This design was run with a modified .lib file in place of the original IHP SG13G2 PDK's. Gate delays, capacitances and power were changed (see the excerpt below), so these are not the results of the original IHP SG13G2. The PDK's .lef, .gds and wire RC files are unchanged.

### src/rtl/rock_ramp_scheduler_pkg.sv
// Shared types and default sizing for the cradle-drive A/F ramp scheduler.
package rock_pkg;

    localparam int DEF_W           = 3;
    localparam int DEF_A_MAX       = 7;
    localparam int DEF_F_MAX       = 7;
    localparam int DEF_STEP_CYCLES = 50000;

    typedef enum logic [1:0] {
        IDLE,
        STEP,
        DWELL,
        FIN
    } state_t;

    typedef enum logic [1:0] {
        DEC_A,
        MOV_F,
        INC_A,
        NONE
    } step_sel_t;

endpackage

### src/rtl/rock_ramp_scheduler_if.sv
// Request/setpoint bundle between the search logic (master) and the scheduler (slave).
interface rock_ramp_scheduler_if
    import rock_pkg::*;
#(
    parameter int W = DEF_W
);
    logic         req;
    logic [W-1:0] tgt_A;
    logic [W-1:0] tgt_F;
    logic         abort;
    logic         ack;
    logic         busy;
    logic         done;
    logic [W-1:0] A;
    logic [W-1:0] F;
    logic         err;

    modport master (
        output req, tgt_A, tgt_F, abort,
        input  ack, busy, done, A, F, err
    );

    modport slave (
        input  req, tgt_A, tgt_F, abort,
        output ack, busy, done, A, F, err
    );
endinterface

### src/rtl/rock_ramp_scheduler_dwell_timer.sv
// Load/count-down dwell timer; loaded on every entry to STEP so the STEP cycle
// plus the DWELL cycles span exactly STEP_CYCLES clocks.
module rock_dwell_timer
    import rock_pkg::*;
#(
    parameter int STEP_CYCLES = DEF_STEP_CYCLES,
    localparam int CW         = $clog2(STEP_CYCLES + 1)
) (
    input  logic clk,
    input  logic reset,
    input  logic load,
    input  logic dwell,
    output logic expire
);
    localparam logic [CW-1:0] LOAD_VAL = CW'(STEP_CYCLES - 1);

    logic [CW-1:0] count_reg;
    logic [CW-1:0] count_next;

    always_comb begin
        count_next = count_reg;
        if (load) begin
            count_next = LOAD_VAL;
        end else if (count_reg != '0) begin
            count_next = count_reg - 1'b1;
        end
    end

    always_ff @(posedge clk or negedge reset) begin
        if (!reset) begin
            count_reg <= '0;
        end else begin
            count_reg <= count_next;
        end
    end

    assign expire = dwell && (count_reg == '0);
endmodule

### src/rtl/rock_ramp_scheduler.sv
// Walks the drive A/F setpoints toward a requested target one code per step,
// lowering amplitude first, then moving frequency, then raising amplitude.
module rock_ramp_scheduler
    import rock_pkg::*;
#(
    parameter int W           = DEF_W,
    parameter int A_MAX       = DEF_A_MAX,
    parameter int F_MAX       = DEF_F_MAX,
    parameter int STEP_CYCLES = DEF_STEP_CYCLES
) (
    input  logic                  clk,
    input  logic                  reset,
    rock_ramp_scheduler_if.slave  bus
);
    localparam logic [W:0] A_LIM = (W+1)'(A_MAX);
    localparam logic [W:0] F_LIM = (W+1)'(F_MAX);

    state_t       state_reg, state_next;
    logic [W-1:0] a_reg, a_next;
    logic [W-1:0] f_reg, f_next;
    logic [W-1:0] ta_reg, ta_next;
    logic [W-1:0] tf_reg, tf_next;
    logic         err_reg, err_next;
    step_sel_t    step_sel;
    logic         illegal;
    logic         expire;
    logic         timer_load;

    always_comb begin
        if (a_reg > ta_reg) begin
            step_sel = DEC_A;
        end else if (f_reg != tf_reg) begin
            step_sel = MOV_F;
        end else if (a_reg < ta_reg) begin
            step_sel = INC_A;
        end else begin
            step_sel = NONE;
        end
    end

    assign illegal = ({1'b0, bus.tgt_A} > A_LIM) || ({1'b0, bus.tgt_F} > F_LIM);

    // The arrival check happens in a STEP slot with nothing left to apply, so
    // done trails the last change by the same spacing as between changes.
    always_comb begin
        state_next = state_reg;
        a_next     = a_reg;
        f_next     = f_reg;
        ta_next    = ta_reg;
        tf_next    = tf_reg;
        err_next   = err_reg;
        case (state_reg)
            IDLE: begin
                if (bus.req) begin
                    ta_next = bus.tgt_A;
                    tf_next = bus.tgt_F;
                    if (illegal) begin
                        err_next = 1'b1;
                    end else begin
                        err_next   = 1'b0;
                        state_next = (bus.tgt_A == a_reg && bus.tgt_F == f_reg) ? FIN : STEP;
                    end
                end
            end
            STEP: begin
                if (bus.abort) begin
                    state_next = IDLE;
                end else begin
                    state_next = (STEP_CYCLES == 1) ? STEP : DWELL;
                    case (step_sel)
                        DEC_A:   a_next = a_reg - 1'b1;
                        MOV_F:   f_next = (f_reg < tf_reg) ? f_reg + 1'b1 : f_reg - 1'b1;
                        INC_A:   a_next = a_reg + 1'b1;
                        default: state_next = FIN;
                    endcase
                end
            end
            DWELL: begin
                if (bus.abort) begin
                    state_next = IDLE;
                end else if (expire) begin
                    state_next = STEP;
                end
            end
            FIN:     state_next = IDLE;
            default: state_next = IDLE;
        endcase
    end

    always_ff @(posedge clk or negedge reset) begin
        if (!reset) begin
            state_reg <= IDLE;
            a_reg     <= '0;
            f_reg     <= '0;
            ta_reg    <= '0;
            tf_reg    <= '0;
            err_reg   <= 1'b0;
        end else begin
            state_reg <= state_next;
            a_reg     <= a_next;
            f_reg     <= f_next;
            ta_reg    <= ta_next;
            tf_reg    <= tf_next;
            err_reg   <= err_next;
        end
    end

    assign timer_load = (state_next == STEP);

    rock_dwell_timer #(
        .STEP_CYCLES (STEP_CYCLES)
    ) u_dwell_timer (
        .clk    (clk),
        .reset  (reset),
        .load   (timer_load),
        .dwell  (state_reg == DWELL),
        .expire (expire)
    );

    assign bus.ack  = (state_reg == IDLE) && reset;
    assign bus.busy = (state_reg == STEP) || (state_reg == DWELL);
    assign bus.done = (state_reg == FIN);
    assign bus.A    = a_reg;
    assign bus.F    = f_reg;
    assign bus.err  = err_reg;
endmodule

### src/flat_wrapper.sv
// flat-port wrapper written by rule: the top's interface ports become plain ports
module rock_ramp_scheduler_flat import rock_pkg::*;
#(
    parameter int W           = DEF_W,
    parameter int A_MAX       = DEF_A_MAX,
    parameter int F_MAX       = DEF_F_MAX,
    parameter int STEP_CYCLES = DEF_STEP_CYCLES
)
  (clk, reset, bus_req, bus_tgt_A, bus_tgt_F, bus_abort, bus_ack, bus_busy, bus_done, bus_A, bus_F, bus_err);
  rock_ramp_scheduler_if #(.W(W)) bus_i ();
  input  logic clk;
  input  logic reset;
  input wire logic [$bits(bus_i.req)-1:0] bus_req;
  input wire logic [$bits(bus_i.tgt_A)-1:0] bus_tgt_A;
  input wire logic [$bits(bus_i.tgt_F)-1:0] bus_tgt_F;
  input wire logic [$bits(bus_i.abort)-1:0] bus_abort;
  output wire logic [$bits(bus_i.ack)-1:0] bus_ack;
  output wire logic [$bits(bus_i.busy)-1:0] bus_busy;
  output wire logic [$bits(bus_i.done)-1:0] bus_done;
  output wire logic [$bits(bus_i.A)-1:0] bus_A;
  output wire logic [$bits(bus_i.F)-1:0] bus_F;
  output wire logic [$bits(bus_i.err)-1:0] bus_err;
  assign bus_i.req = bus_req;
  assign bus_i.tgt_A = bus_tgt_A;
  assign bus_i.tgt_F = bus_tgt_F;
  assign bus_i.abort = bus_abort;
  assign bus_ack = bus_i.ack;
  assign bus_busy = bus_i.busy;
  assign bus_done = bus_i.done;
  assign bus_A = bus_i.A;
  assign bus_F = bus_i.F;
  assign bus_err = bus_i.err;
  rock_ramp_scheduler #(.W(W), .A_MAX(A_MAX), .F_MAX(F_MAX), .STEP_CYCLES(STEP_CYCLES)) u_core (.clk(clk), .reset(reset), .bus(bus_i));
endmodule
### config.mk
export PLATFORM = ihp-sg13g2
export DESIGN_NAME = rock_ramp_scheduler_flat
export DESIGN_NICKNAME = d
export VERILOG_FILES = /design/src/rtl/rock_ramp_scheduler_pkg.sv /design/src/rtl/rock_ramp_scheduler_if.sv /design/src/rtl/rock_ramp_scheduler_dwell_timer.sv /design/src/rtl/rock_ramp_scheduler.sv /design/src/flat_wrapper.sv
export SDC_FILE = /design/constraint.sdc
export NUM_CORES = 1
export LEC_CHECK = 0
export ABC_AREA = 1
export ABC_CLOCK_PERIOD_IN_PS = 3000
export BUFFER_PORTS_ARGS = -buffer_cell sg13g2_buf_2
export CORE_MARGIN = 20
export CORE_UTILIZATION = 50
export DETAILED_ROUTE_END_ITERATION = 10
export LIB_FILES = /design/modified/sg13g2_stdcell_typ_1p20V_25C.lib
export PLACE_DENSITY_LB_ADDON = 0.3
export SYNTH_ARGS = -nofsm -noshare
export SYNTH_HDL_FRONTEND = slang
export SYNTH_HIERARCHICAL = 1
export SYNTH_SLANG_ARGS = --single-unit
### constraint.sdc
create_clock -name clk -period 3 [get_ports clk]
set_clock_uncertainty 0.05 [all_clocks]
set_input_delay 0.45 -clock clk [delete_from_list [all_inputs] [get_ports clk]]
set_output_delay 0.45 -clock clk [all_outputs]
set_load 0.02 [all_outputs]
### ihp-sg13g2_excerpts/config.mk
# Excerpt of ihp-sg13g2/config.mk
# A value set with ?= is a default, which the design's own settings replace.
export DONT_USE_CELLS += \
sg13g2_lgcp_1 \
sg13g2_sighold \
sg13g2_slgcp_1 \
sg13g2_dfrbp_2
export IO_PLACER_V ?= Metal2
export IO_PLACER_H ?= Metal3
export MIN_ROUTING_LAYER    ?= Metal2
export MAX_ROUTING_LAYER    ?= Metal5
### ihp-sg13g2_excerpts/tech.lef
# Excerpt of ihp-sg13g2/lef/sg13g2_tech.lef
LAYER Metal1
  TYPE ROUTING ;
  DIRECTION HORIZONTAL ;
  PITCH 0.42 ;
  WIDTH 0.16 ;
END Metal1
LAYER Metal2
  TYPE ROUTING ;
  DIRECTION VERTICAL ;
  PITCH 0.48 ;
  WIDTH 0.20 ;
END Metal2
LAYER Metal3
  TYPE ROUTING ;
  DIRECTION HORIZONTAL ;
  PITCH 0.42 ;
  WIDTH 0.20 ;
END Metal3
LAYER Metal4
  TYPE ROUTING ;
  DIRECTION VERTICAL ;
  PITCH 0.48 ;
  WIDTH 0.20 ;
END Metal4
LAYER Metal5
  TYPE ROUTING ;
  DIRECTION HORIZONTAL ;
  PITCH 0.42 ;
  WIDTH 0.20 ;
END Metal5
# Excerpt of ihp-sg13g2/lef/sg13g2_stdcell.lef
SITE CoreSite
  CLASS CORE ;
  SIZE 0.48 BY 3.78 ;
END CoreSite
### ihp-sg13g2_excerpts/setRC.tcl
# Excerpt of ihp-sg13g2/setRC.tcl
# kohm/um and pF/um, for estimates until the routed wires are extracted.
set_layer_rc -layer Metal2 -resistance 2.53519E-03 -capacitance 1.69121E-04
set_layer_rc -layer Metal3 -resistance 1.54329E-03 -capacitance 1.82832E-04
set_layer_rc -layer Metal4 -resistance 6.31424E-04 -capacitance 1.66454E-04
set_layer_rc -layer Metal5 -resistance 6.84051E-04 -capacitance 8.57431E-05
set_wire_rc -signal -resistance 2.07259E-03 -capacitance 1.73072E-04
set_wire_rc -clock -resistance 2.48603E-03 -capacitance 1.44812E-04
### ihp-sg13g2_excerpts/modified/cells.lib
/* Modified .lib (not the original IHP SG13G2 values) */
/* An excerpt, not the whole library; the values are the modified ones that the flow read. It holds,
   for a selection of cell families, the type with the most instances after synthesis (run 1). It
   also covers part of the worst setup path after synthesis (run 1). Some of that path's arcs have
   their delay table, with only the index points near the path's slews and loads. Where several
   tables fit an arc's edges, the slowest sets its delay; tables that set no delay on this path are
   left out. The other tables are samples, cut to their first index points. Everything else is left
   out. */
/* /design/modified/sg13g2_stdcell_typ_1p20V_25C.lib (modified) */
library (sg13g2_stdcell_typ_1p20V_25C) {
  delay_model : table_lookup;
  capacitive_load_unit (1,pf);
  leakage_power_unit : "1pW";
  time_unit : "1ns";
  voltage_unit : "1V";
  nom_voltage : 1.2;
  power_lut_template (POWER_7x7ds1) {
    variable_1 : input_transition_time;
    variable_2 : total_output_net_capacitance;
  }
  lu_table_template (TIMING_DELAY_7x7ds1) {
    variable_1 : input_net_transition;
    variable_2 : total_output_net_capacitance;
  }
  power_lut_template (passive_POWER_7x1ds1) {
    variable_1 : input_transition_time;
  }
  cell (sg13g2_a21oi_1) {
    area : 9.072;
    cell_leakage_power : 190.032;
    pin (Y) {
      direction : "output";
      function : "!((A1*A2)+B1)";
      timing () {
        related_pin : "B1";
        timing_sense : negative_unate;
        timing_type : combinational;
        when : "(A1 * !A2)";
        cell_fall (TIMING_DELAY_7x7ds1) {
          index_1 ("0.0186, 0.0966, 0.174, 0.3294");
          index_2 ("0.001, 0.0234, 0.039");
          values ( \
            "0.0224837, 0.0750966, 0.110171", \
            "0.044489, 0.121728, 0.159865", \
            "0.0561988, 0.156569, 0.20128", \
            "0.0712692, 0.208824, 0.266091" \
          );
        }
      }
    }
    pin (A1) {
      direction : "input";
      capacitance : 0.00304406;
    }
    pin (A2) {
      direction : "input";
      capacitance : 0.00307998;
    }
    pin (B1) {
      direction : "input";
      capacitance : 0.00290707;
    }
  }
  cell (sg13g2_and2_1) {
    area : 9.072;
    cell_leakage_power : 271.092;
    pin (X) {
      direction : "output";
      function : "(A*B)";
      timing () {
        related_pin : "A";
        timing_sense : positive_unate;
        timing_type : combinational;
        cell_rise (TIMING_DELAY_7x7ds1) {
          index_1 ("0.0186, 0.0966");
          index_2 ("0.001, 0.0234, 0.039");
          values ( \
            "0.100772, 0.205325, 0.271753", \
            "0.149701, 0.255732, 0.322045" \
          );
        }
      }
    }
    pin (A) {
      direction : "input";
      capacitance : 0.00310192;
    }
    pin (B) {
      direction : "input";
      capacitance : 0.00309407;
    }
  }
  cell (sg13g2_buf_1) {
    area : 7.2576;
    cell_leakage_power : 110.317;
    pin (X) {
      direction : "output";
      function : "A";
      timing () {
        related_pin : "A";
        timing_sense : positive_unate;
        timing_type : combinational;
        cell_rise (TIMING_DELAY_7x7ds1) {
          index_1 ("0.0186, 0.0966, 0.174");
          index_2 ("0.0234, 0.039, 0.0648");
          values ( \
            "0.128, 0.176369, 0.256209", \
            "0.165643, 0.214091, 0.293806", \
            "0.189565, 0.237921, 0.31777" \
          );
        }
      }
    }
    pin (A) {
      direction : "input";
      capacitance : 0.00239919;
    }
  }
  cell (sg13g2_dfrbpq_1) {
    area : 48.9888;
    cell_leakage_power : 888.298;
    pin (Q) {
      direction : "output";
      function : "IQ";
      timing () {
        related_pin : "CLK";
        timing_sense : non_unate;
        timing_type : rising_edge;
        cell_fall (TIMING_DELAY_7x7ds1) {
          index_1 ("0.0186, 0.0966, 0.174");
          index_2 ("0.001, 0.0234, 0.039");
          values ( \
            "0.223713, 0.303221, 0.35341", \
            "0.278246, 0.357937, 0.408324", \
            "0.314907, 0.394555, 0.444888" \
          );
        }
      }
    }
    pin (CLK) {
      direction : "input";
      capacitance : 0.00285277;
      internal_power () {
        rise_power (passive_POWER_7x1ds1) {
          index_1 ("0.0186, 0.0966, 0.174");
          values ( \
            "0.0140294, 0.0135388, 0.0135724" \
          );
        }
      }
    }
    pin (D) {
      direction : "input";
      capacitance : 0.00146221;
    }
    pin (RESET_B) {
      direction : "input";
      capacitance : 0.00523926;
    }
    ff (IQ,IQN) {
      clear : "RESET_B'";
      clocked_on : "CLK";
      next_state : "D";
    }
  }
  cell (sg13g2_inv_1) {
    area : 5.4432;
    cell_leakage_power : 97.0249;
    pin (Y) {
      direction : "output";
      function : "!(A)";
    }
    pin (A) {
      direction : "input";
      capacitance : 0.00229396;
    }
  }
  cell (sg13g2_inv_2) {
    area : 7.2576;
    pin (Y) {
      direction : "output";
      function : "!(A)";
      timing () {
        related_pin : "A";
        timing_sense : negative_unate;
        timing_type : combinational;
        cell_fall (TIMING_DELAY_7x7ds1) {
          index_1 ("0.0966, 0.174");
          index_2 ("0.001, 0.0468");
          values ( \
            "0.0307963, 0.105524", \
            "0.038666, 0.136071" \
          );
        }
      }
    }
    pin (A) {
      direction : "input";
      capacitance : 0.0045399;
    }
  }
  cell (sg13g2_nand2_1) {
    area : 7.2576;
    cell_leakage_power : 86.9328;
    pin (Y) {
      direction : "output";
      function : "!(A*B)";
    }
    pin (A) {
      direction : "input";
      capacitance : 0.00277049;
    }
    pin (B) {
      direction : "input";
      capacitance : 0.002859;
    }
  }
  cell (sg13g2_nand3_1) {
    area : 9.072;
    pin (Y) {
      direction : "output";
      function : "!(A*B*C)";
      timing () {
        related_pin : "A";
        timing_sense : negative_unate;
        timing_type : combinational;
        cell_fall (TIMING_DELAY_7x7ds1) {
          index_1 ("0.0186, 0.0966, 0.174, 0.3294");
          index_2 ("0.001, 0.0234, 0.039");
          values ( \
            "0.0562299, 0.230711, 0.349832", \
            "0.0888584, 0.277864, 0.397663", \
            "0.10961, 0.322981, 0.445151", \
            "0.138427, 0.398345, 0.532639" \
          );
        }
      }
    }
    pin (A) {
      direction : "input";
      capacitance : 0.00276458;
    }
    pin (B) {
      direction : "input";
      capacitance : 0.00288911;
    }
    pin (C) {
      direction : "input";
      capacitance : 0.00286;
    }
  }
  cell (sg13g2_nor2_1) {
    area : 7.2576;
    cell_leakage_power : 160.042;
    pin (Y) {
      direction : "output";
      function : "!(A+B)";
      timing () {
        related_pin : "A";
        timing_sense : negative_unate;
        timing_type : combinational;
        cell_rise (TIMING_DELAY_7x7ds1) {
          index_1 ("0.0186, 0.0966");
          index_2 ("0.001, 0.0234");
          values ( \
            "0.0415284, 0.171188", \
            "0.0649545, 0.202" \
          );
        }
      }
      internal_power () {
        related_pin : "B";
        rise_power (POWER_7x7ds1) {
          index_1 ("0.0186, 0.0966, 0.174");
          index_2 ("0.001, 0.0234, 0.039");
          values ( \
            "0.0035426, 0.00420521, 0.00420918", \
            "0.0034103, 0.0038035, 0.00385983", \
            "0.00365468, 0.00376842, 0.00379861" \
          );
        }
      }
    }
    pin (A) {
      direction : "input";
      capacitance : 0.00307109;
    }
    pin (B) {
      direction : "input";
      capacitance : 0.00294825;
    }
  }
  cell (sg13g2_o21ai_1) {
    area : 9.072;
    cell_leakage_power : 192.493;
    pin (Y) {
      direction : "output";
      function : "!((A1+A2)*B1)";
      timing () {
        related_pin : "A1";
        timing_sense : negative_unate;
        timing_type : combinational;
        cell_rise (TIMING_DELAY_7x7ds1) {
          index_1 ("0.0186, 0.0966");
          index_2 ("0.001, 0.0234, 0.039");
          values ( \
            "0.0949149, 0.31755, 0.469997", \
            "0.135395, 0.363565, 0.516414" \
          );
        }
      }
    }
    pin (A1) {
      direction : "input";
      capacitance : 0.00411329;
    }
    pin (A2) {
      direction : "input";
      capacitance : 0.00407553;
    }
    pin (B1) {
      direction : "input";
      capacitance : 0.00391575;
    }
  }
  cell (sg13g2_tielo) {
    area : 7.2576;
    cell_leakage_power : 97.1846;
    pin (L_LO) {
      direction : "output";
      function : "0";
    }
  }
  cell (sg13g2_xnor2_1) {
    area : 14.5152;
    cell_leakage_power : 334.999;
    pin (Y) {
      direction : "output";
      function : "!(A^B)";
      timing () {
        related_pin : "A";
        timing_sense : non_unate;
        timing_type : combinational;
        cell_rise (TIMING_DELAY_7x7ds1) {
          index_1 ("0.0186, 0.0966");
          index_2 ("0.001, 0.0234");
          values ( \
            "0.0484125, 0.165909", \
            "0.0729246, 0.194539" \
          );
        }
      }
      internal_power () {
        related_pin : "B";
        rise_power (POWER_7x7ds1) {
          index_1 ("0.0186, 0.0966, 0.174");
          index_2 ("0.001, 0.0234, 0.039");
          values ( \
            "0.0144775, 0.0144173, 0.0140889", \
            "0.0138638, 0.0141507, 0.014081", \
            "0.013874, 0.0141761, 0.014076" \
          );
        }
      }
    }
    pin (A) {
      direction : "input";
      capacitance : 0.00607153;
    }
    pin (B) {
      direction : "input";
      capacitance : 0.00549537;
    }
  }
}
The following results are with the modified .lib, not the original.
---- Yosys cells after proc, flatten, opt, wreduce, memory -nomap -nowiden ----
Index checks and enable logic that the tools add are counted.
word-level totals
  bits in registers ....................... 30
  output and inout port bits .............. 10
  word-level logic and storage cells ...... 52
  input port bits ......................... 10
operators by class
  multiplexer cells ....................... 14
  $add $sub $neg .......................... 5
  reductions and logical operators ........ 14
  eq/ne operators ......................... 9
  order comparisons ....................... 3
  bitwise gates (word level) .............. 1
operators with widths
  cell                                                count
  2-to-1 mux 16 bit                                   2
  zero test 16 bit                                    1
  nonzero test 16 bit                                 1
  subtractor 16 x 1 -> 16 bit, second input constant  1
  2-to-1 mux 2 bit                                    7
  one-hot mux 2 bit (4 select lines)                  1
  adder 3 x 1 -> 3 bit, second input constant         2
  == test 2 x 1 -> 1 bit, second input constant       3
  == test 2 bit, second input constant                3
  == test 3 bit                                       2
  < comparator 3 bit                                  2
  one-hot mux 3 bit (2 select lines)                  1
  AND reduction 3 bit                                 2
  subtractor 3 x 1 -> 3 bit, second input constant    2
  zero test 2 bit                                     2
  nonzero test 2 bit                                  2
  > comparator 3 bit                                  1
  logical AND 1 bit                                   3
  2-to-1 mux 3 bit                                    1
  != test 3 bit                                       1
  OR reduction 3 bit                                  1
  2-to-1 mux 1 bit                                    2
  AND reduction 2 bit                                 1
  logical OR 1 bit                                    1
  inverter 1 bit                                      1

---- Logic depth before layout (Yosys ltp) ----
Gate-level depths: netlist (run 1).
  depth in word-level cells ............... 11
  mapped depth ............................ 17
  depth with buffers taken out ............ 15

---- Cells and area by module ----
Netlist (run 1), hierarchy kept.
modules (own cells, without submodules)
  module               instances  cells an instance  sequential area each (um2)  area each (um2)
  rock_ramp_scheduler  1          116                685.8                       1605.7
  rock_dwell_timer     1          90                 783.8                       1433.4

---- Worst setup path before layout (run 1) ----
Ideal clock, no wire load.
  path kind ............................... register -> register
  start point ............................. reg u_core.u_dwell_timer.count_reg[1]
  end point ............................... reg u_core.u_dwell_timer.count_reg[0]
  slack ................................... 0.689 ns
  stages on the path, launching flop included .. 18
  period minus slack after synthesis ...... 2.311 ns
  arrival time ............................ 2.084 ns
  cell sequence ........................... dfrbpq_1 nor2_2 nand3_1 nor4_2 nand3_1 nor3_2 inv_2 nor2_2 inv_2 nor2b_1 inv_1 o21ai_1 a21oi_1 nor2_1 buf_1 buf_1 nor2_1 nor2_1
on the way
  longest elaborated chain between the ends .. 7
  elaborated cells between the ends (all ways) .. 9
RTL lines
  item                                                            RTL line                               source
  start: declaration                                              rock_ramp_scheduler_dwell_timer.sv:17  logic [CW-1:0] count_reg;
  start signal: assignment                                        rock_ramp_scheduler_dwell_timer.sv:33  count_reg <= count_next;
  zero test 16 bit *                                              rock_ramp_scheduler_dwell_timer.sv:37  assign expire = dwell && (count_reg == '0);
  logical AND 1 bit *                                             rock_ramp_scheduler_dwell_timer.sv:37
  via u_core.expire                                               rock_ramp_scheduler.sv:26              logic expire;
  2-to-1 mux 2 bit *                                              rock_ramp_scheduler.sv:81              end else if (expire) begin
  2-to-1 mux 2 bit *                                              rock_ramp_scheduler.sv:79              if (bus.abort) begin
  one-hot mux 2 bit (4 select lines) *                            rock_ramp_scheduler.sv:52              case (state_reg)
  == test 2 x 1 -> 1 bit *                                        rock_ramp_scheduler.sv:108             assign timer_load = (state_next == STEP);
  via u_core.timer_load                                           rock_ramp_scheduler.sv:27              logic timer_load;
  2-to-1 mux 16 bit / nonzero test 2 bit (equally long branches)  n/a
Mark *: on every way through the listed nets, which the timed path passes. The rest lies on a longest branch.
A chain may end at the register's enable or synchronous reset.

---- Worst setup path in the final report (run 1) ----
  start point ............................. reg u_core.u_dwell_timer.count_reg[1]
  end point ............................... reg u_core.u_dwell_timer.count_reg[14]
Same word-level chain as after synthesis.

---- Use of the excerpt's cells after synthesis (run 1) ----
cells by type
  library cell      count  area (um2)
  nor2_1            42     304.8
  dfrbpq_1          30     1469.7
  inv_1             28     152.4
  a21oi_1           15     136.1
  xnor2_1           13     188.7
  nand2_1           6      43.5
  buf_1             4      29.0
  inv_2             4      29.0
  nand3_1           3      27.2
  o21ai_1           2      18.1
  and2_1            1      9.1
  tielo             1      7.3
  other types (11)  57     624.2
  total             206    3039.1

---- Cell delays on the worst setup path before layout (run 1) ----
Ideal clock, no wire load.
start of the path
  path kind ............................... register -> register
  clock arrival at the launching flip-flop .. 0.0000 ns
arc by arc
  library cell  arc       edges         slew at the input (ns)  fanout  load (pF)  arc delay (ns)
  dfrbpq_1      CLK to Q  rise to fall  0.0000                  2       0.0082     0.2361
  nor2_2        A to Y    fall to rise  0.0508                  4       0.0117     0.0815
  nand3_1       A to Y    rise to fall  0.0695                  4       0.0160     0.2006
  nor4_2        D to Y    fall to rise  0.2005                  4       0.0110     0.1708
  nand3_1       A to Y    rise to fall  0.1706                  4       0.0166     0.2569
  nor3_2        C to Y    fall to rise  0.2247                  2       0.0076     0.1241
  inv_2         A to Y    rise to fall  0.1120                  2       0.0086     0.0455
  nor2_2        B to Y    fall to rise  0.0314                  8       0.0257     0.1105
  inv_2         A to Y    rise to fall  0.1230                  2       0.0084     0.0468
  nor2b_1       A to Y    fall to rise  0.0326                  2       0.0066     0.0722
  inv_1         A to Y    rise to fall  0.0739                  1       0.0040     0.0391
  o21ai_1       A1 to Y   fall to rise  0.0265                  1       0.0030     0.1187
  a21oi_1       B1 to Y   rise to fall  0.1063                  2       0.0051     0.0607
  nor2_1        B to Y    fall to rise  0.0570                  1       0.0024     0.0550
  buf_1         A to X    rise to rise  0.0461                  8       0.0262     0.1501
  buf_1         A to X    rise to rise  0.1279                  10      0.0300     0.1958
  nor2_1        A to Y    rise to fall  0.1452                  1       0.0031     0.0681
  nor2_1        A to Y    fall to rise  0.0436                  1       0.0014     0.0517
end of the path
  arrival time ............................ 2.0843 ns
  data required time ...................... 2.7728 ns
  slack ................................... 0.6886 ns

The following results are with the modified .lib, not the original.
==> flow_summary.json, run 1 <==
{
  "io_buffers": 18,
  "max-cap-violations": 0,
  "status": "finished, final reports clean",
  "gp_congestion": 0.507,
  "setup-violations-final": 0,
  "synth_area_sq_mm": 0.00304,
  "via_per_inst": 5.36,
  "vias": 1280,
  "cts_resized": 0,
  "avgRoutedWirePerCell_microns": 18.5,
  "pre_cts_ws_ns": 0.392,
  "p_sw_uw": 441,
  "cts_buffers": 9,
  "cp.required_ns": 3.03,
  "power_density_mw_per_mm2": 531,
  "finalNetCount": 249,
  "route.detailed.drc": 0,
  "final_common_cell": "nor2_1",
  "htree_levels": 3,
  "ys_seq_elements": 30,
  "cts.sinks": 30,
  "pwr-share-seq_pct": 53.5,
  "drv_fanout": 0,
  "mostFrequentLayoutCells": "nor2_1 (42), dfrbpq_1 (30), inv_1 (28)",
  "syn-num-nets": 216,
  "rsz0062_at_grt": "no",
  "layout_setup_ws_ns": 0.352,
  "num_rows": 19,
  "core_area_sq_mm": 0.00558,
  "worstPathArrival_ns": 2.67,
  "postCtsSetupRepairBufs": 0,
  "clockPowerShare_pct": 13.2,
  "cp-start-kind": "flip-flop",
  "fmax_ghz": 0.378,
  "area_growth_pct": 11.2,
  "synthCells": 206,
  "worstSkewPairLatency_ns": 0.25,
  "antenna_found_initial": 0,
  "combPwrFrac_pct": 33.3,
  "final_antenna_net_count": 0,
  "cts_tree": "built",
  "p_int_mw": 1.36,
  "finalMaxSlewViolations": 0,
  "dieArea_sq_mm": 0.0139,
  "period_minus_slack_ns": 2.65,
  "tns_ns": 0,
  "avgSynthCellArea_sq_um": 14.8,
  "initial_core_util_pct": 54.4,
  "dp_hpwl_microns": 3510,
  "grt_pass1_vias": 1353,
  "ios": 20,
  "overflow": 0,
  "hold_viol_final": 0,
  "diodes": 0,
  "critPathKind": "reg -> reg",
  "power.leakage_nw": 249,
  "p_sw_share_pct": 24.5,
  "nWellTaps": 0,
  "hold_buffers": 0,
  "wirelength_microns": 4430,
  "ys_types": 23,
  "path_max_fanout": 8,
  "grt_pass1_wl_microns": 7570,
  "clk_pin_slew_ns": 0.04,
  "drive_gt1_share_pct": 21.3,
  "slew_headroom_pct": 88.0,
  "first_pass_iters": 4,
  "ir_drop_v": 0.00252,
  "hold_path_class": "reg -> reg",
  "die_w_microns": 118,
  "root_buffer": "buf_4",
  "grt_max_degree": 9,
  "cts_max_path_buffers": 2,
  "largest_reg_flops": 16,
  "wl_metal4_microns": 15,
  "gr-usage-all-layers_pct": 4.91,
  "min_period_over_period_pct": 88.3,
  "crit_path_end_kind": "flip-flop",
  "worstMarginPinSlew_ns": 0.301,
  "drt-metal2-wl_microns": 2320,
  "wl_metal3_microns": 2100,
  "drtIter0Drc": 59,
  "holdWs_ns": 0.349,
  "ys_seq_area_share_pct": 48.4,
  "ys_warn_count": 5,
  "dieHeight_microns": 118
}
==> layout make-up <==
type                    count  area, sq um
repair buffers             26          221
inverters                  35          214
multi-input cells         136         1320
tie cells                   1         7.26
clock buffers              11          149
fillers                   315         2200
flip-flops and latches     30         1470
==> path summary, 6_finish.rpt <==
check	startpoint	to	slack [ns]	cells past startpoint
worst max-delay path	u_core/u_dwell_timer/count_reg[1]$_DFFE_PN0P_	u_core/u_dwell_timer/count_reg[14]$_DFFE_PN0P_	0.35	16
min in group asynchronous	reset	u_core/bus.A[1]$_DFFE_PN0P_	0.70	2
max in group asynchronous	reset	u_core/u_dwell_timer/count_reg[3]$_DFFE_PN0P_	1.86	3
worst max register to register	u_core/u_dwell_timer/count_reg[1]$_DFFE_PN0P_	u_core/u_dwell_timer/count_reg[14]$_DFFE_PN0P_	0.35	16
worst min-delay path	u_core/ta_reg[1]$_DFFE_PN0P_	u_core/ta_reg[1]$_DFFE_PN0P_	0.35	2
worst min register to register	u_core/ta_reg[1]$_DFFE_PN0P_	u_core/ta_reg[1]$_DFFE_PN0P_	0.35	2
==> cells by family after synthesis <==
| family | Yosys count | synth area share, % |
|---|---|---|
| and+or+nand+nor | 98 | 28.3 |
| buffers and inverters | 39 | 8.00 |
| DFF | 30 | 48.4 |
| xor gates and xnor gates | 21 | 10.0 |
| AOI/OAI and AO/OA | 17 | 5.07 |
| other | 1 | 0.239 |
==> power groups by stage <==
stage	Clock [mW]	Combinational, mW	Sequential, mW
6_report	0.238	0.598	0.960
5_1_grt	0.261	0.658	0.972
4_1_cts	0.244	0.603	0.961
3_5_place_dp	0	0.603	0.968
3_3_place_gp	0	0.592	0.966
2_1_floorplan	0	0.457	0.973
==> cell usage after synthesis, drive strengths merged <==
master  number  area (sq um)
nor2        54           435
inv         35           214
dfrbpq      30          1470
nor3        18           171
a21oi       15           136
xnor2       13           189
nor2b        9          85.3
xor2         8           116
nand2        6          43.5
buf          4          29.0
nor4         4          54.4
nand3        3          27.2
nand3b       2          25.4
o21ai        2          18.1
and2         1          9.07
nand2b       1          9.07
tielo        1          7.26
==> worst max-delay path, cell delays in order, from the launching register on <==
cell and delay (ns):
dfrbpq_1 0.27, nor2_2 0.09, nand3_1 0.25, nor4_2 0.21, nand3_1 0.31, nor3_2 0.15, inv_2 0.05, nor2_2 0.14
inv_2 0.05, nor2b_1 0.09, inv_1 0.05, o21ai_1 0.14, a21oi_1 0.08, nor2_1 0.19, buf_1 0.23, a21oi_1 0.07
nand2_1 0.06
==> through the flow <==
stage               instance area [sq um]  total power [mW]  util [%]  std cells
floorplan                            3040              1.43         -        206
global placement                     3230              1.56      57.9        228
detailed placement                   3230              1.57      57.9        228
CTS                                  3380              1.81      60.5        239
global route                         3380              1.89      60.5        239
finish                               3380              1.80      60.5        239
==> per-layer routing <==
metal,track usage [%],part of all wire [%],vias to the layer above
Metal1,-,-,726
Metal2,11.3,52,550
Metal3,8.65,47,4
Metal4,0,0.34,0
Metal5,0,0,-
No activity file was read; power rests on OpenSTA's default activity.
==> run 2: changes to the inputs <==
- ABC_CLOCK_PERIOD_IN_PS: 3000 -> 3300
- clock period: 3 -> 3.3 ns (I/O delays scaled with it)
The following results are with the modified .lib, not the original.
==> run 2 against run 1 <==
Via count rose by 3.4%; die area did not move; critical endpoint is now u_core/u_dwell_timer/count_reg[8]$_DFFE_PN0P_; first-iteration DRC count rose by 3.4%; sequential power fell by 9.4%; cell count did not move; setup slack better by 0.075 ns; critical path depth rose by 1; combinational power down 8.0%.
==> flow_summary.json, run 2 (synthesized netlist as in run 1, its figures left out) <==
{
  "dieArea_sq_mm": 0.0139,
  "worstMarginPinSlew_ns": 0.286,
  "slew_headroom_pct": 88.6,
  "period_minus_slack_ns": 2.87,
  "crit_path_end_kind": "flip-flop",
  "overflow": 0,
  "path_cells": "nor2_2, nand3_1, nor4_2, nand3_1, nor3_2, inv_2, nor2_2, inv_2, nor2b_1, inv_1, o21ai_1, a21oi_1, nor2_1, buf_1, buf_1, nor3_1, nor2_1",
  "rr_startpoint": "u_core/u_dwell_timer/count_reg[1]$_DFFE_PN0P_",
  "grt_max_degree": 9,
  "clk_pin_slew_ns": 0.04,
  "cp-start-kind": "flip-flop",
  "worstSkewPairLatency_ns": 0.25,
  "final_common_cell": "nor2_1",
  "cts_tree": "built",
  "layout.cells.non_filler": 239,
  "via_per_inst": 5.54,
  "ios": 20,
  "cts_resized": 0,
  "finalMaxSlewViolations": 0,
  "route.detailed.drc": 0,
  "num_rows": 19,
  "diodes": 0,
  "core_area_sq_mm": 0.00558,
  "cts_max_path_buffers": 2,
  "cp_slowest_cell": "nand3_1",
  "worstPathArrival_ns": 2.89,
  "max-cap-violations": 0,
  "antenna_found_initial": 0,
  "mostFrequentLayoutCells": "nor2_1 (42), dfrbpq_1 (30), inv_1 (28)",
  "area_growth_pct": 11.2,
  "postCtsSetupRepairBufs": 0,
  "ir_drop_v": 0.00311,
  "placedCellCount": 228,
  "min_period_over_period_pct": 87.1,
  "gr-usage-all-layers_pct": 4.97,
  "status": "finished, final reports clean",
  "cp.required_ns": 3.32,
  "drt-metal2-wl_microns": 2400,
  "final_core_util_pct": 60.5,
  "wl_metal4_microns": 27,
  "r2r_slack_ns": 0.43,
  "rr_worst_depth": 17,
  "wl_metal3_microns": 2160,
  "hold_buffers": 0,
  "cts.sinks": 30,
  "cp_num_buf_inv": 5,
  "nWellTaps": 0,
  "final_antenna_net_count": 0,
  "power.leakage_nw": 253,
  "tns_ns": 0,
  "path_max_fanout": 8,
  "dieHeight_microns": 118,
  "critPathKind": "reg -> reg",
  "wirelength_microns": 4590,
  "holdPathEnd": "u_core/ta_reg[2]$_DFFE_PN0P_",
  "rsz0062_at_grt": "no",
  "grt_pass1_vias": 1372,
  "cp_top_family": "simple AND/OR/NAND/NOR gates",
  "power_density_mw_per_mm2": 485,
  "setup-violations-final": 0,
  "gp_congestion": 0.506,
  "hold_path_class": "reg -> reg",
  "drv_fanout": 0,
  "initial_core_util_pct": 54.4,
  "avgRoutedWirePerCell_microns": 19.2,
  "fmax_ghz": 0.348,
  "cpPeakStageDelay_ns": 0.32,
  "io_buffers": 18,
  "dp_hpwl_microns": 3610,
  "finalNetCount": 249,
  "total_power_mw": 1.64,
  "min_from": "u_core/ta_reg[2]$_DFFE_PN0P_",
  "hold_viol_final": 0,
  "grt_pass1_wl_microns": 7610,
  "worstReg2RegEnd": "u_core/u_dwell_timer/count_reg[8]$_DFFE_PN0P_",
  "drive_gt1_share_pct": 21.3,
  "holdPathStages": 2,
  "cts_buffers": 9,
  "vias": 1324,
  "drtIter0Drc": 61,
  "die_w_microns": 118,
  "root_buffer": "buf_4",
  "largest_reg_flops": 16,
  "first_pass_iters": 4,
  "htree_levels": 3
}
## run 2: worst max-delay path by stage
stage	cells past startpoint	from	end
2_1_floorplan	17	u_core/u_dwell_timer/count_reg[1]$_DFFE_PN0P_	u_core/u_dwell_timer/count_reg[0]$_DFFE_PN0P_
3_5_place_dp	17	u_core/u_dwell_timer/count_reg[1]$_DFFE_PN0P_	u_core/u_dwell_timer/count_reg[9]$_DFFE_PN0P_
4_1_cts	17	u_core/u_dwell_timer/count_reg[1]$_DFFE_PN0P_	u_core/u_dwell_timer/count_reg[8]$_DFFE_PN0P_
5_1_grt	17	u_core/u_dwell_timer/count_reg[1]$_DFFE_PN0P_	u_core/u_dwell_timer/count_reg[9]$_DFFE_PN0P_
3_3_place_gp	17	u_core/u_dwell_timer/count_reg[1]$_DFFE_PN0P_	u_core/u_dwell_timer/count_reg[8]$_DFFE_PN0P_
6_report	17	u_core/u_dwell_timer/count_reg[1]$_DFFE_PN0P_	u_core/u_dwell_timer/count_reg[8]$_DFFE_PN0P_
## run 2: worst reg2reg max path: stages, from the launching register on
cell and delay, ns:
dfrbpq_1 0.27, nor2_2 0.10, nand3_1 0.26, nor4_2 0.22, nand3_1 0.32, nor3_2 0.15
inv_2 0.05, nor2_2 0.15, inv_2 0.06, nor2b_1 0.08, inv_1 0.04, o21ai_1 0.14
a21oi_1 0.08, nor2_1 0.20, buf_1 0.20, buf_1 0.19, nor3_1 0.08, nor2_1 0.06
## run 2: per-stage QoR
| stage | worst slack (ns) | hold slack, ns | cell area, sq um |
|---|---|---|---|
| floorplan | 0.989 | 0.315 | 3040 |
| global placement | 0.678 | 0.328 | 3230 |
| detailed placement | 0.469 | 0.331 | 3230 |
| CTS | 0.436 | 0.349 | 3380 |
| global route | 0.167 | 0.366 | 3380 |
| finish | 0.427 | 0.344 | 3380 |
## run 2: report_power, final
group / internal (mW) / switching [mW] / total, mW
clock: 0.132 / 0.0867 / 0.219
combinational: 0.296 / 0.254 / 0.550
sequential: 0.804 / 0.0661 / 0.870
## run 2: final cells by class
class                      count  area, sq um
tie                            1         7.26
inverter                      35          214
sequential                    30         1470
multi-input combinational    136         1320
timing repair buffer          26          221
fill                         315         2200
clock buffer                  11          149
## run 2: per-layer routing
| layer | vias to the layer above | GRT usage, % | share of wire, % |
|---|---|---|---|
| Metal3 | 10 | 8.55 | 47 |
| Metal4 | 0 | 0 | 0.59 |
| Metal5 | - | 0 | 0 |
| Metal2 | 585 | 11.7 | 52 |
| Metal1 | 729 | - | - |
